`src/rtl/ex_mem_stage_reg.sv`:
```
`default_nettype none
// ============================================================================
// Module   : ex_mem_stage_reg
// Brief    : EX/MEM pipeline register with a one-entry skid buffer, flush,
//            bubble-gated controls and a saturating stall-cycle counter.
// Revision : 1.0 - initial release
// ============================================================================
module ex_mem_stage_reg #(
    parameter int DATA_W     = 32,
    parameter int REG_ADDR_W = 5,
    parameter int MEMTOREG_W = 2,
    parameter int CNT_W      = 16
) (
    input  logic                  clk,
    input  logic                  reset,
    input  logic                  flush,
    input  logic                  in_valid,
    output logic                  in_ready,
    input  logic [DATA_W-1:0]     pc_in,
    input  logic [DATA_W-1:0]     alu_result,
    input  logic [DATA_W-1:0]     read_data2,
    input  logic [REG_ADDR_W-1:0] instruction_mux,
    input  logic                  regwrite,
    input  logic                  memwrite,
    input  logic                  memread,
    input  logic [MEMTOREG_W-1:0] memtoreg,
    output logic                  out_valid,
    input  logic                  out_ready,
    output logic [DATA_W-1:0]     pc_out,
    output logic [DATA_W-1:0]     alu_result_out,
    output logic [DATA_W-1:0]     read_data2_out,
    output logic [REG_ADDR_W-1:0] instruction_mux_out,
    output logic                  regwrite_out,
    output logic                  memwrite_out,
    output logic                  memread_out,
    output logic [MEMTOREG_W-1:0] memtoreg_out,
    input  logic                  stat_clr,
    output logic [CNT_W-1:0]      stall_cycles
);

    localparam int PW = 3*DATA_W + REG_ADDR_W + 3 + MEMTOREG_W;
    localparam logic [CNT_W-1:0] C_CNT_MAX = '1;

    logic [PW-1:0]    m_q, m_d, s_q, s_d;
    logic             m_valid_q, m_valid_d, s_valid_q, s_valid_d;
    logic [CNT_W-1:0] cnt_q, cnt_d;

    logic [PW-1:0] w_in;
    logic          w_accept, w_drain, w_m_rw, w_m_mw, w_m_mr;

    assign w_in     = {pc_in, alu_result, read_data2, instruction_mux,
                       regwrite, memwrite, memread, memtoreg};
    assign w_accept = in_valid & ~s_valid_q;
    assign w_drain  = m_valid_q & out_ready;

    always_comb begin
        m_d       = m_q;
        s_d       = s_q;
        m_valid_d = m_valid_q;
        s_valid_d = s_valid_q;
        if (flush) begin
            m_valid_d = 1'b0;
            s_valid_d = 1'b0;
        end else if (!m_valid_q || w_drain) begin
            if (s_valid_q) begin
                m_d       = s_q;
                m_valid_d = 1'b1;
                s_valid_d = w_accept;
                if (w_accept) s_d = w_in;
            end else begin
                m_valid_d = w_accept;
                if (w_accept) m_d = w_in;
            end
        end else if (w_accept) begin
            // M is stalled: park the incoming instruction in the skid entry.
            s_d       = w_in;
            s_valid_d = 1'b1;
        end
    end

    always_comb begin
        cnt_d = cnt_q;
        if (stat_clr)
            cnt_d = '0;
        else if (m_valid_q && !out_ready && cnt_q != C_CNT_MAX)
            cnt_d = cnt_q + 1'b1;
    end

    always_ff @(posedge clk or negedge reset) begin
        if (!reset) begin
            m_q       <= '0;
            s_q       <= '0;
            m_valid_q <= 1'b0;
            s_valid_q <= 1'b0;
            cnt_q     <= '0;
        end else begin
            m_q       <= m_d;
            s_q       <= s_d;
            m_valid_q <= m_valid_d;
            s_valid_q <= s_valid_d;
            cnt_q     <= cnt_d;
        end
    end

    assign {pc_out, alu_result_out, read_data2_out, instruction_mux_out,
            w_m_rw, w_m_mw, w_m_mr, memtoreg_out} = m_q;

    // Bubbles must never write memory or the register file.
    assign regwrite_out = w_m_rw & m_valid_q;
    assign memwrite_out = w_m_mw & m_valid_q;
    assign memread_out  = w_m_mr & m_valid_q;
    assign out_valid    = m_valid_q;
    assign in_ready     = ~s_valid_q;
    assign stall_cycles = cnt_q;

endmodule
`default_nettype wire

```
`config.mk`:
```
export PLATFORM = ihp-sg13g2
export DESIGN_NAME = ex_mem_stage_reg
export DESIGN_NICKNAME = d
export VERILOG_FILES = /design/src/rtl/ex_mem_stage_reg.sv
export SDC_FILE = /design/constraint.sdc
export NUM_CORES = 1
export LEC_CHECK = 0
export BUFFER_PORTS_ARGS = -buffer_cell sg13g2_buf_4
export CORE_ASPECT_RATIO = 1.75
export CORE_MARGIN = 18
export CORE_UTILIZATION = 35
export CTS_BUF_LIST = sg13g2_buf_8
export CTS_CLUSTER_SIZE = 4
export DETAILED_ROUTE_END_ITERATION = 8
export PLACE_DENSITY = 0.66
export SLEW_MARGIN = 20
export SYNTH_ARGS = -nofsm -noshare
export SYNTH_HDL_FRONTEND = slang
export SYNTH_SLANG_ARGS = --single-unit
```
`constraint.sdc`:
```
create_clock -name clk -period 2 [get_ports clk]
set_input_delay 0.2 -clock clk [delete_from_list [all_inputs] [get_ports clk]]
set_output_delay 0.2 -clock clk [all_outputs]
set_load 0.01 [all_outputs]
```
==> results.tsv, run 1 <==
stage	metric	value	unit
outcome	status	complete, but fails checks	
outcome	violations	fanout limit	
layout	fin_util	44.6	%
synth	yosys.area.top_type_share	59.0	%
sta	fin_crit_sh	72.7	%
setup_path	crit_type	flop to flop	
sta	setup_tns	0	ns
clocking	cts_buffers	75	
worst_hold_path	whs_path_depth	2	
sta	rsz0062_at_grt	false	
clocking	root_buffer	buf_8	
floorplan	dieArea	0.0733	mm^2
synth	mappedNetlistNets	1130	
grt	overflow	0	
setup_path	startpoint_type	flop	
detailed_routing	drtAntennaViolNets	0	
clocking	htreeDepth	4	
synth	yosys_register_bits	230	
detailed_routing	metal4_length	736	um
synth	synth_area	0.0191	mm^2
floorplan	std_cell_rows	81	
synth	ys_warn_count	1	
setup_path	path_cells	buf_1, buf_1, buf_1, buf_1, and2_1, a21oi_1, a21oi_1	
power	p_clk_share	33.2	%
setup_path	crit_path_top_delay_cell	dfrbpq_1	
placement	dpl_cell_area	0.0221	mm^2
detailed_routing	drt-pass1-iter-count	4	
sta	worst_slew_pin_slew	0.363	ns
setup_path	arrival	1.65	ns
detailed_routing	wl_metal3	17600	um
grt	grt_max_degree	17	
clocking	clkLatencyLatePin	0.33	ns
sta	layout_min_cycle_time	1.45	ns
grt	grt_pass1_vias	8378	
floorplan	core_area	0.0539	mm^2
clocking	clkSlewWorstSetupHoldPaths	0.02	ns
detailed_routing	routed_wl	40400	um
synth	yosys-top-cells-area	dfrbpq_1, a21oi_1, mux2_1	
layout	antennaDiodeCount	0	
synth	ys_seq_area_share	59.0	%
floorplan	die_h	345	um
layout	area_delta_synth_final	26.1	%
setup_path	crit_fanout	8	
detailed_routing	drt_drc_violations_left	0	
synth	synth.avg_cell_area	18.7	um^2
detailed_routing	viasPerCell	5.96	
worst_hold_path	min-delay-start	alu_result[27]	
setup_path	reg2regPathDepth	7	
detailed_routing	drtIter0Drc	281	
clocking	cts_max_path_buffers	3	
setup_path	r2r_start	s_valid_q	
placement	pre_cts_slack	0.511	ns
worst_hold_path	hp-class	primary input to flop	
clocking	postCtsSetupBuffers	0	
power	power_density	557	mW/mm^2
sta	fmax	688	MHz
setup_path	crit_required	2.20	ns
power	p_leak	2060	nW
clocking	cts_sinks	230	
setup_path	critPathMaxStageDelay	0.24	ns
sta	hold_violations	0	
run	max_cap_viol_count	0	
sta	fin_ws	0.546	ns
grt	antenna_found_initial	0	
floorplan	ios	236	
grt	grt_usage	7.45	%
synth	synthCells	1018	
placement	numPortBuffers	235	
power	worst_ir_drop_vdd	4.58	mV
placement	place_hpwl	31300	um
layout	finalInstanceArea	0.0241	mm^2
power	p_sw	2.35	mW
sta	final_max_slew_viol_count	0	
worst_hold_path	whs_endpoint	s_q[69]	
floorplan	initial_core_util	35.4	%
power	comb_power_share	10.3	%
sta	maxSlewHeadroom	85.5	%
detailed_routing	routedWlPerCell	31.1	um
detailed_routing	wl_metal2	22000	um
clocking	cts_tree	done	
synth	synth.distinct_cells	25	
power	switching_share	17.5	%
power	seqPwrFrac	56.5	%
layout	drive_above_1_share	25.9	%
setup_path	critPathCaptureType	flop	
setup_path	r2r-end	m_q[28]	
setup_path	crit_path_start	s_valid_q	
sta	fin_skew	0.00772	ns
power	intPower	11.0	mW
setup_path	rrSetupSlack	0.55	ns
sta	drv_fanout	1	
floorplan	die_w	213	um
placement	gp_congestion	0.520	
synth	synth_top_cell_by_area	dfrbpq_1	
detailed_routing	vias	7739	
sta	setup_viol	0	
grt	grt_pass1_wl	61600	um
floorplan	nWellTaps	0	
layout	fin_nets	1406	
setup_path	crit_top_cell	buf_1	
-- Yosys cell counts, drive strengths merged --
cell type	count
a21oi	224
and4	5
or2	1
nand4	2
dfrbpq	230
nand2	5
nand2b	1
or4	1
nor3	9
nor2b	6
o21ai	4
nand3	4
a21o	2
nand3b	1
buf	168
inv	10
and2	112
nor4	4
nor2	117
mux2	112
-- worst max-delay path, delay by kind of cell (launching register included) --
family / cells / cell delay, ns
flip-flops: 1 / 0.24
AO/OA/AOI/OAI: 2 / 0.15
AND/OR/NAND/NOR: 1 / 0.13
buffers and inverters: 4 / 0.81
-- layout make-up --
type / instances / area, um^2
fillers: 3134 / 29900
flip-flops and latches: 230 / 11300
multi-input cells: 610 / 6390
repair buffers: 367 / 4430
clock buffers: 81 / 1910
inverters: 10 / 56.2
clock inverters: 1 / 7.26
-- worst max-delay path by stage --
stage,slack (ns),to,cells after the start
2_1_floorplan,0.90,stall_cycles[10],5
3_3_place_gp,0.55,s_q[28],7
3_5_place_dp,0.51,s_q[87],7
4_1_cts,0.51,m_q[28],7
5_1_grt,0.37,s_q[87],6
6_report,0.55,m_q[28],7
-- cell usage in the layout (no fill, tap or decap), types with 6 or more instances in the layout --
| master | n |
|---|---|
| inv_1 | 9 |
| buf_8 | 81 |
| dfrbpq_1 | 230 |
| nor2_1 | 117 |
| and2_1 | 112 |
| nor2b_1 | 6 |
| a21oi_1 | 224 |
| buf_4 | 238 |
| buf_1 | 113 |
| mux2_1 | 112 |
| buf_2 | 14 |
| nor3_1 | 8 |
-- cell families after synthesis --
kind of cell / synth area share, %
AOI/OAI and AO/OA: 11.0
buffers and inverters: 7.48
DFF: 59.0
muxes: 10.6
and+or+nand+nor: 11.9
-- registers in the layout (all words and copies together), names as in the netlist --
signal,flops
m_q,106
s_q,106
stall_cycles,16
out_valid,1
s_valid_q,1
-- layer usage --
metal	share of wire (%)	up-vias	track usage (%)
Metal1	-	4101	-
Metal2	54	3557	18.9
Metal3	44	75	11.4
Metal4	1.8	6	0.355
Metal5	0.062	-	0
-- what timing repair did --
action,CTS,global route
hold endpoints to repair,3,0
resized for setup,0,0
hold buffers,2,0
-- per-stage QoR --
| stage | cells | total power, mW | hold slack, ns |
|---|---|---|---|
| 2_1_floorplan | 1018 | 8.25 | 0.253 |
| 3_3_place_gp | 1215 | 8.97 | 0.295 |
| 3_5_place_dp | 1215 | 9.01 | 0.295 |
| 4_1_cts | 1299 | 13.5 | 0.0312 |
| 5_1_grt | 1299 | 13.9 | 0.00297 |
| 6_report | 1299 | 13.4 | 0.0669 |
-- power groups by stage --
stage | combinational, mW | clock [mW] | sequential (mW)
after floorplan | 0.770 | 0 | 7.48
after global placement | 1.36 | 0 | 7.60
after detailed placement | 1.39 | 0 | 7.61
after CTS | 1.40 | 4.51 | 7.58
after global routing | 1.51 | 4.74 | 7.64
final | 1.38 | 4.45 | 7.57
Power figures use the tool's default switching activity.
==> run 2, diff against run 1 <==
clock period = 1.4 ns   (was 2 ns; I/O delays follow)
==> run 2 against run 1 <==
The run still ends with fanout limit unresolved. Combinational power is 59% higher. Largest cell class unchanged. Sequential share of layout area is 4.0 points lower. First-iteration DRC count is 3.6% lower. Final cell count is 10% higher. Core utilization is 4.1 points higher. Power is 44% higher. Highest routed layer is now Metal4. Clock-buffer cell count stayed put. Routed wire length is 1.1% higher.
==> results.tsv, run 2 (synthesized netlist as in run 1, its figures left out) <==
stage	metric	value	unit
outcome	status	complete, but fails checks	
outcome	violations	fanout limit	
floorplan	nWellTaps	0	
setup_path	crit_required	1.60	ns
power	p_total	19.3	mW
layout	fin_nets	1542	
floorplan	dieArea	0.0733	mm^2
power	p_leak	1970	nW
placement	gp_congestion	0.514	
clocking	cts_tree	done	
power	power_density	736	mW/mm^2
layout	area_delta_synth_final	37.7	%
sta	rsz0062_at_grt	true	
power	switching_share	17.4	%
setup_path	arrival	1.49	ns
power	seqPwrFrac	55.9	%
grt	grt_usage	7.47	%
grt	antenna_found_initial	0	
layout	layout_common_cells	buf_4, dfrbpq_1, a21oi_1	
clocking	cts_max_path_buffers	3	
detailed_routing	drt-pass1-iter-count	6	
sta	setup_tns	0	ns
placement	numPortBuffers	235	
floorplan	std_cell_rows	81	
grt	grt_pass1_wl	62300	um
floorplan	die_h	345	um
floorplan	core_area	0.0539	mm^2
clocking	cts_buffers	75	
clocking	clkLatencyLatePin	0.33	ns
sta	fin_crit_sh	92.1	%
power	comb_power_share	11.3	%
run	max_cap_viol_count	0	
clocking	clkSlewWorstSetupHoldPaths	0.02	ns
detailed_routing	routed_wl	40900	um
clocking	postCtsSetupBuffers	0	
layout	antennaDiodeCount	0	
setup_path	crit_type	flop to flop	
sta	layout_min_cycle_time	1.29	ns
detailed_routing	drtAntennaViolNets	0	
floorplan	ios	236	
setup_path	critPathCaptureType	flop	
clocking	root_buffer	buf_8	
worst_hold_path	hp-class	primary input to flop	
power	p_sw	3.37	mW
sta	maxSlewHeadroom	88.4	%
detailed_routing	drt_drc_violations_left	0	
sta	fin_skew	0.0104	ns
sta	setup_viol	0	
grt	grt_max_degree	17	
layout	drive_above_1_share	25.4	%
detailed_routing	drtIter0Drc	271	
clocking	cts_sinks	230	
floorplan	initial_core_util	35.4	%
power	intPower	16.0	mW
sta	hold_violations	0	
power	p_clk_share	32.8	%
sta	final_max_slew_viol_count	0	
grt	grt_pass1_vias	8630	
sta	drv_fanout	1	
detailed_routing	vias	8157	
clocking	htreeDepth	4	
sta	holdWs	0.0705	ns
sta	fmax	775	MHz
setup_path	reg2regPathDepth	8	
layout	final_common_cell	buf_4	
detailed_routing	viasPerCell	5.68	
setup_path	rrSetupSlack	0.11	ns
floorplan	die_w	213	um
grt	overflow	0	
detailed_routing	routedWlPerCell	28.5	um
sta	worst_slew_pin_slew	0.292	ns
worst_hold_path	whs_path_depth	3	
placement	place_hpwl	30700	um
setup_path	crit_fanout	8	
power	worst_ir_drop_vdd	8.28	mV
setup_path	startpoint_type	flop	
==> run 2: repair_timing <==
action                     4_1_cts  5_1_grt
gates resized for setup          1        3
cloned                           0        0
setup endpoints to repair        1       40
hold endpoints to repair       116        4
hold buffers                   105        3
==> run 2: worst paths after layout <==
path,start,endpoint
worst max register to register,s_valid_q,m_q[21]
min in group asynchronous,reset,m_q[60]
worst max-delay path,s_valid_q,m_q[21]
max in group asynchronous,reset,s_q[17]
worst min register to register,m_q[13],m_q[13]
worst min-delay path,in_valid,s_valid_q
==> run 2: stage by stage <==
step	setup slack (ns)	instance area [um^2]	instances	utilization, %
after floorplan	0.299	19100	1018	-
after global placement	0.0787	22600	1244	41.9
after detailed placement	0.0531	22600	1245	41.9
after CTS	0.0127	26200	1432	48.6
after global routing	-0.0160	26300	1435	48.7
final	0.110	26300	1435	48.7
==> run 2: worst max-delay path: stages (launching register included) <==
cell and delay (ns):
dfrbpq_1 0.26, nor2_1 0.10, nor3_1 0.15, buf_8 0.16
buf_8 0.10, buf_2 0.07, buf_1 0.15, buf_1 0.11
a21oi_1 0.06
==> run 2: power by group through the flow <==
| stage | Clock [mW] | Sequential [mW] | Combinational [mW] |
|---|---|---|---|
| CTS | 6.43 | 10.8 | 2.21 |
| global placement | 0 | 10.9 | 1.97 |
| finish | 6.34 | 10.8 | 2.19 |
| floorplan | 0 | 10.7 | 1.10 |
| detailed placement | 0 | 10.9 | 2.02 |
| global route | 6.74 | 10.9 | 2.39 |
==> run 2: final cells by class <==
type | count | area [um^2]
fill | 2963 | 27600
inverter | 10 | 59.9
timing repair buffer | 503 | 6640
clock buffer | 81 | 1910
multi-input combinational | 610 | 6400
clock inverter | 1 | 7.26
sequential | 230 | 11300
==> run 2: routing by layer <==
layer | track usage (%) | up-vias | wire length, um
Metal5 | 0 | - | 0
Metal4 | 0.193 | 0 | 883
Metal2 | 19.3 | 3686 | 22200
Metal1 | - | 4378 | -
Metal3 | 11.3 | 93 | 17700
==> run 3, diff against run 2 <==
CELL_PAD_IN_SITES_DETAIL_PLACEMENT = 0   (was default)
CELL_PAD_IN_SITES_GLOBAL_PLACEMENT = 2   (was default)
PLACE_DENSITY = 0.88   (was 0.66)
TNS_END_PERCENT = 5   (was default)
==> run 3 against run 2 <==
The flow still finishes with violations (fanout limit). Sequential power about the same. Largest power group unchanged. Register-to-register slack improved by 0.03 ns. Clock power hardly changed. Highest routed layer unchanged.
==> results.tsv, run 3 (synthesized netlist as in run 1, its figures left out) <==
stage	metric	value	unit
power	intPower	16.0	mW
power	p_sw	3.36	mW
clocking	root_buffer	buf_8	
outcome	violations	fanout limit	
worst_hold_path	hp-class	primary input to flop	
floorplan	std_cell_rows	81	
detailed_routing	drtAntennaViolNets	0	
detailed_routing	metal4_length	568	um
power	worst_ir_drop_vdd	21.8	mV
placement	numPortBuffers	235	
grt	grt_pass1_wl	62200	um
power	comb_power_share	11.5	%
sta	fmax	784	MHz
setup_path	arrival	1.13	ns
setup_path	startpoint_type	flop	
detailed_routing	dr.max_layer_used	Metal4	
sta	maxSlewHeadroom	89.9	%
setup_path	r2r-end	s_q[97]	
setup_path	r2r_start	out_valid	
outcome	status	complete, but fails checks	
sta	final_max_slew_viol_count	0	
placement	pre_cts_slack	0.0209	ns
placement	place_hpwl	31000	um
clocking	clkSlewWorstSetupHoldPaths	0.02	ns
worst_hold_path	min-delay-start	alu_result[14]	
layout	final_common_cell	buf_4	
power	seqPwrFrac	55.8	%
layout	drive_above_1_share	27.0	%
layout	antennaDiodeCount	0	
clocking	cts_max_path_buffers	3	
power	p_clk_share	32.6	%
setup_path	crit_required	1.26	ns
setup_path	critPathCaptureType	primary output	
layout	layout_common_cells	buf_4, dfrbpq_1, a21oi_1	
floorplan	initial_core_util	35.4	%
grt	overflow	0	
floorplan	die_w	213	um
grt	grt_pass1_vias	8852	
worst_hold_path	whs_path_depth	2	
worst_hold_path	whs_endpoint	s_q[56]	
clocking	clkLatencyLatePin	0.34	ns
setup_path	crit_fanout	8	
sta	setup_tns	0	ns
clocking	cts_buffers	75	
detailed_routing	drt_drc_violations_left	0	
floorplan	core_area	0.0539	mm^2
clocking	htreeDepth	4	
setup_path	crit_type	flop to primary output	
placement	dpl_cell_area	0.0228	mm^2
floorplan	die_h	345	um
setup_path	rrSetupSlack	0.14	ns
detailed_routing	vias	8216	
grt	grt_usage	7.40	%
detailed_routing	routedWlPerCell	28.4	um
sta	layout_min_cycle_time	1.27	ns
power	p_leak	1960	nW
grt	antenna_found_initial	0	
detailed_routing	drtIter0Drc	341	
layout	finalInstanceArea	0.0265	mm^2
clocking	cts_tree	done	
placement	gp_congestion	0.514	
detailed_routing	routed_wl	40900	um
sta	hold_violations	0	
sta	fin_crit_sh	91.1	%
layout	fin_nets	1544	
power	switching_share	17.4	%
detailed_routing	viasPerCell	5.72	
detailed_routing	drt-pass1-iter-count	4	
setup_path	reg2regPathDepth	6	
floorplan	dieArea	0.0733	mm^2
sta	worst_slew_pin_slew	0.254	ns
power	power_density	731	mW/mm^2
sta	setup_viol	0	
run	max_cap_viol_count	0	
floorplan	ios	236	
detailed_routing	wl_metal3	17200	um
grt	grt_max_degree	17	
floorplan	nWellTaps	0	
power	p_total	19.4	mW
layout	area_delta_synth_final	38.8	%
sta	fin_skew	0.0171	ns
sta	drv_fanout	1	
clocking	cts_sinks	230	
sta	fin_ws	0.125	ns
detailed_routing	wl_metal2	23100	um
clocking	postCtsSetupBuffers	0	
==> run 3: critical path: stages (launching register included) <==
cell,delay [ns]
dfrbpq_1,0.21
buf_4,0.16
inv_4,0.11
buf_1,0.10
buf_2,0.12
buf_4,0.10
==> run 3: metrics by stage <==
stage / util [%] / instances / hold WS [ns]
final: 49.1 / 1437 / 0.0414
after CTS: 48.5 / 1419 / 0.00107
after detailed placement: 42.3 / 1248 / 0.291
after global placement: 42.2 / 1246 / 0.285
after global routing: 49.1 / 1437 / 0.00476
after floorplan: - / 1018 / 0.193
==> run 3: worst max-delay path by stage <==
stage,from,end,slack [ns],depth (start not counted)
final,s_valid_q,in_ready,0.13,5
after global routing,s_valid_q,in_ready,-0.004,5
after CTS,s_valid_q,in_ready,0.005,5
after detailed placement,out_valid,m_q[15],0.02,8
after global placement,out_ready,s_q[73],0.09,7
after floorplan,stall_cycles[5],stall_cycles[10],0.30,5
==> run 3: per-layer routing <==
layer,vias to the layer above,track usage [%]
Metal5,-,0
Metal4,0,0.205
Metal3,83,11.1
Metal2,3754,19.2
Metal1,4379,-
==> run 3: area by class of cell <==
type | count | area [um^2]
Inverter | 10 | 59.9
Sequential cell | 230 | 11300
Clock inverter | 1 | 7.26
Clock buffer | 81 | 1910
Timing Repair Buffer | 505 | 6840
Multi-Input combinational cell | 610 | 6400
Fill cell | 2961 | 27500
==> run 3: timing repair <==
item / CTS / global route
pin swaps: 0 / 0
setup endpoints to repair: 1 / 13
resized for setup: 2 / 3
endpoints found under the hold margin: 125 / 18
hold buffers: 89 / 18
cloned: 0 / 0
==> run 3: power by group through the flow <==
stage          registers, mW  logic [mW]  clock network [mW]
6_report                10.8        2.24                6.32
5_1_grt                 10.9        2.44                6.69
4_1_cts                 10.8        2.24                6.39
3_5_place_dp            10.9        2.06                   0
3_3_place_gp            10.8        2.02                   0
2_1_floorplan           10.7        1.10                   0
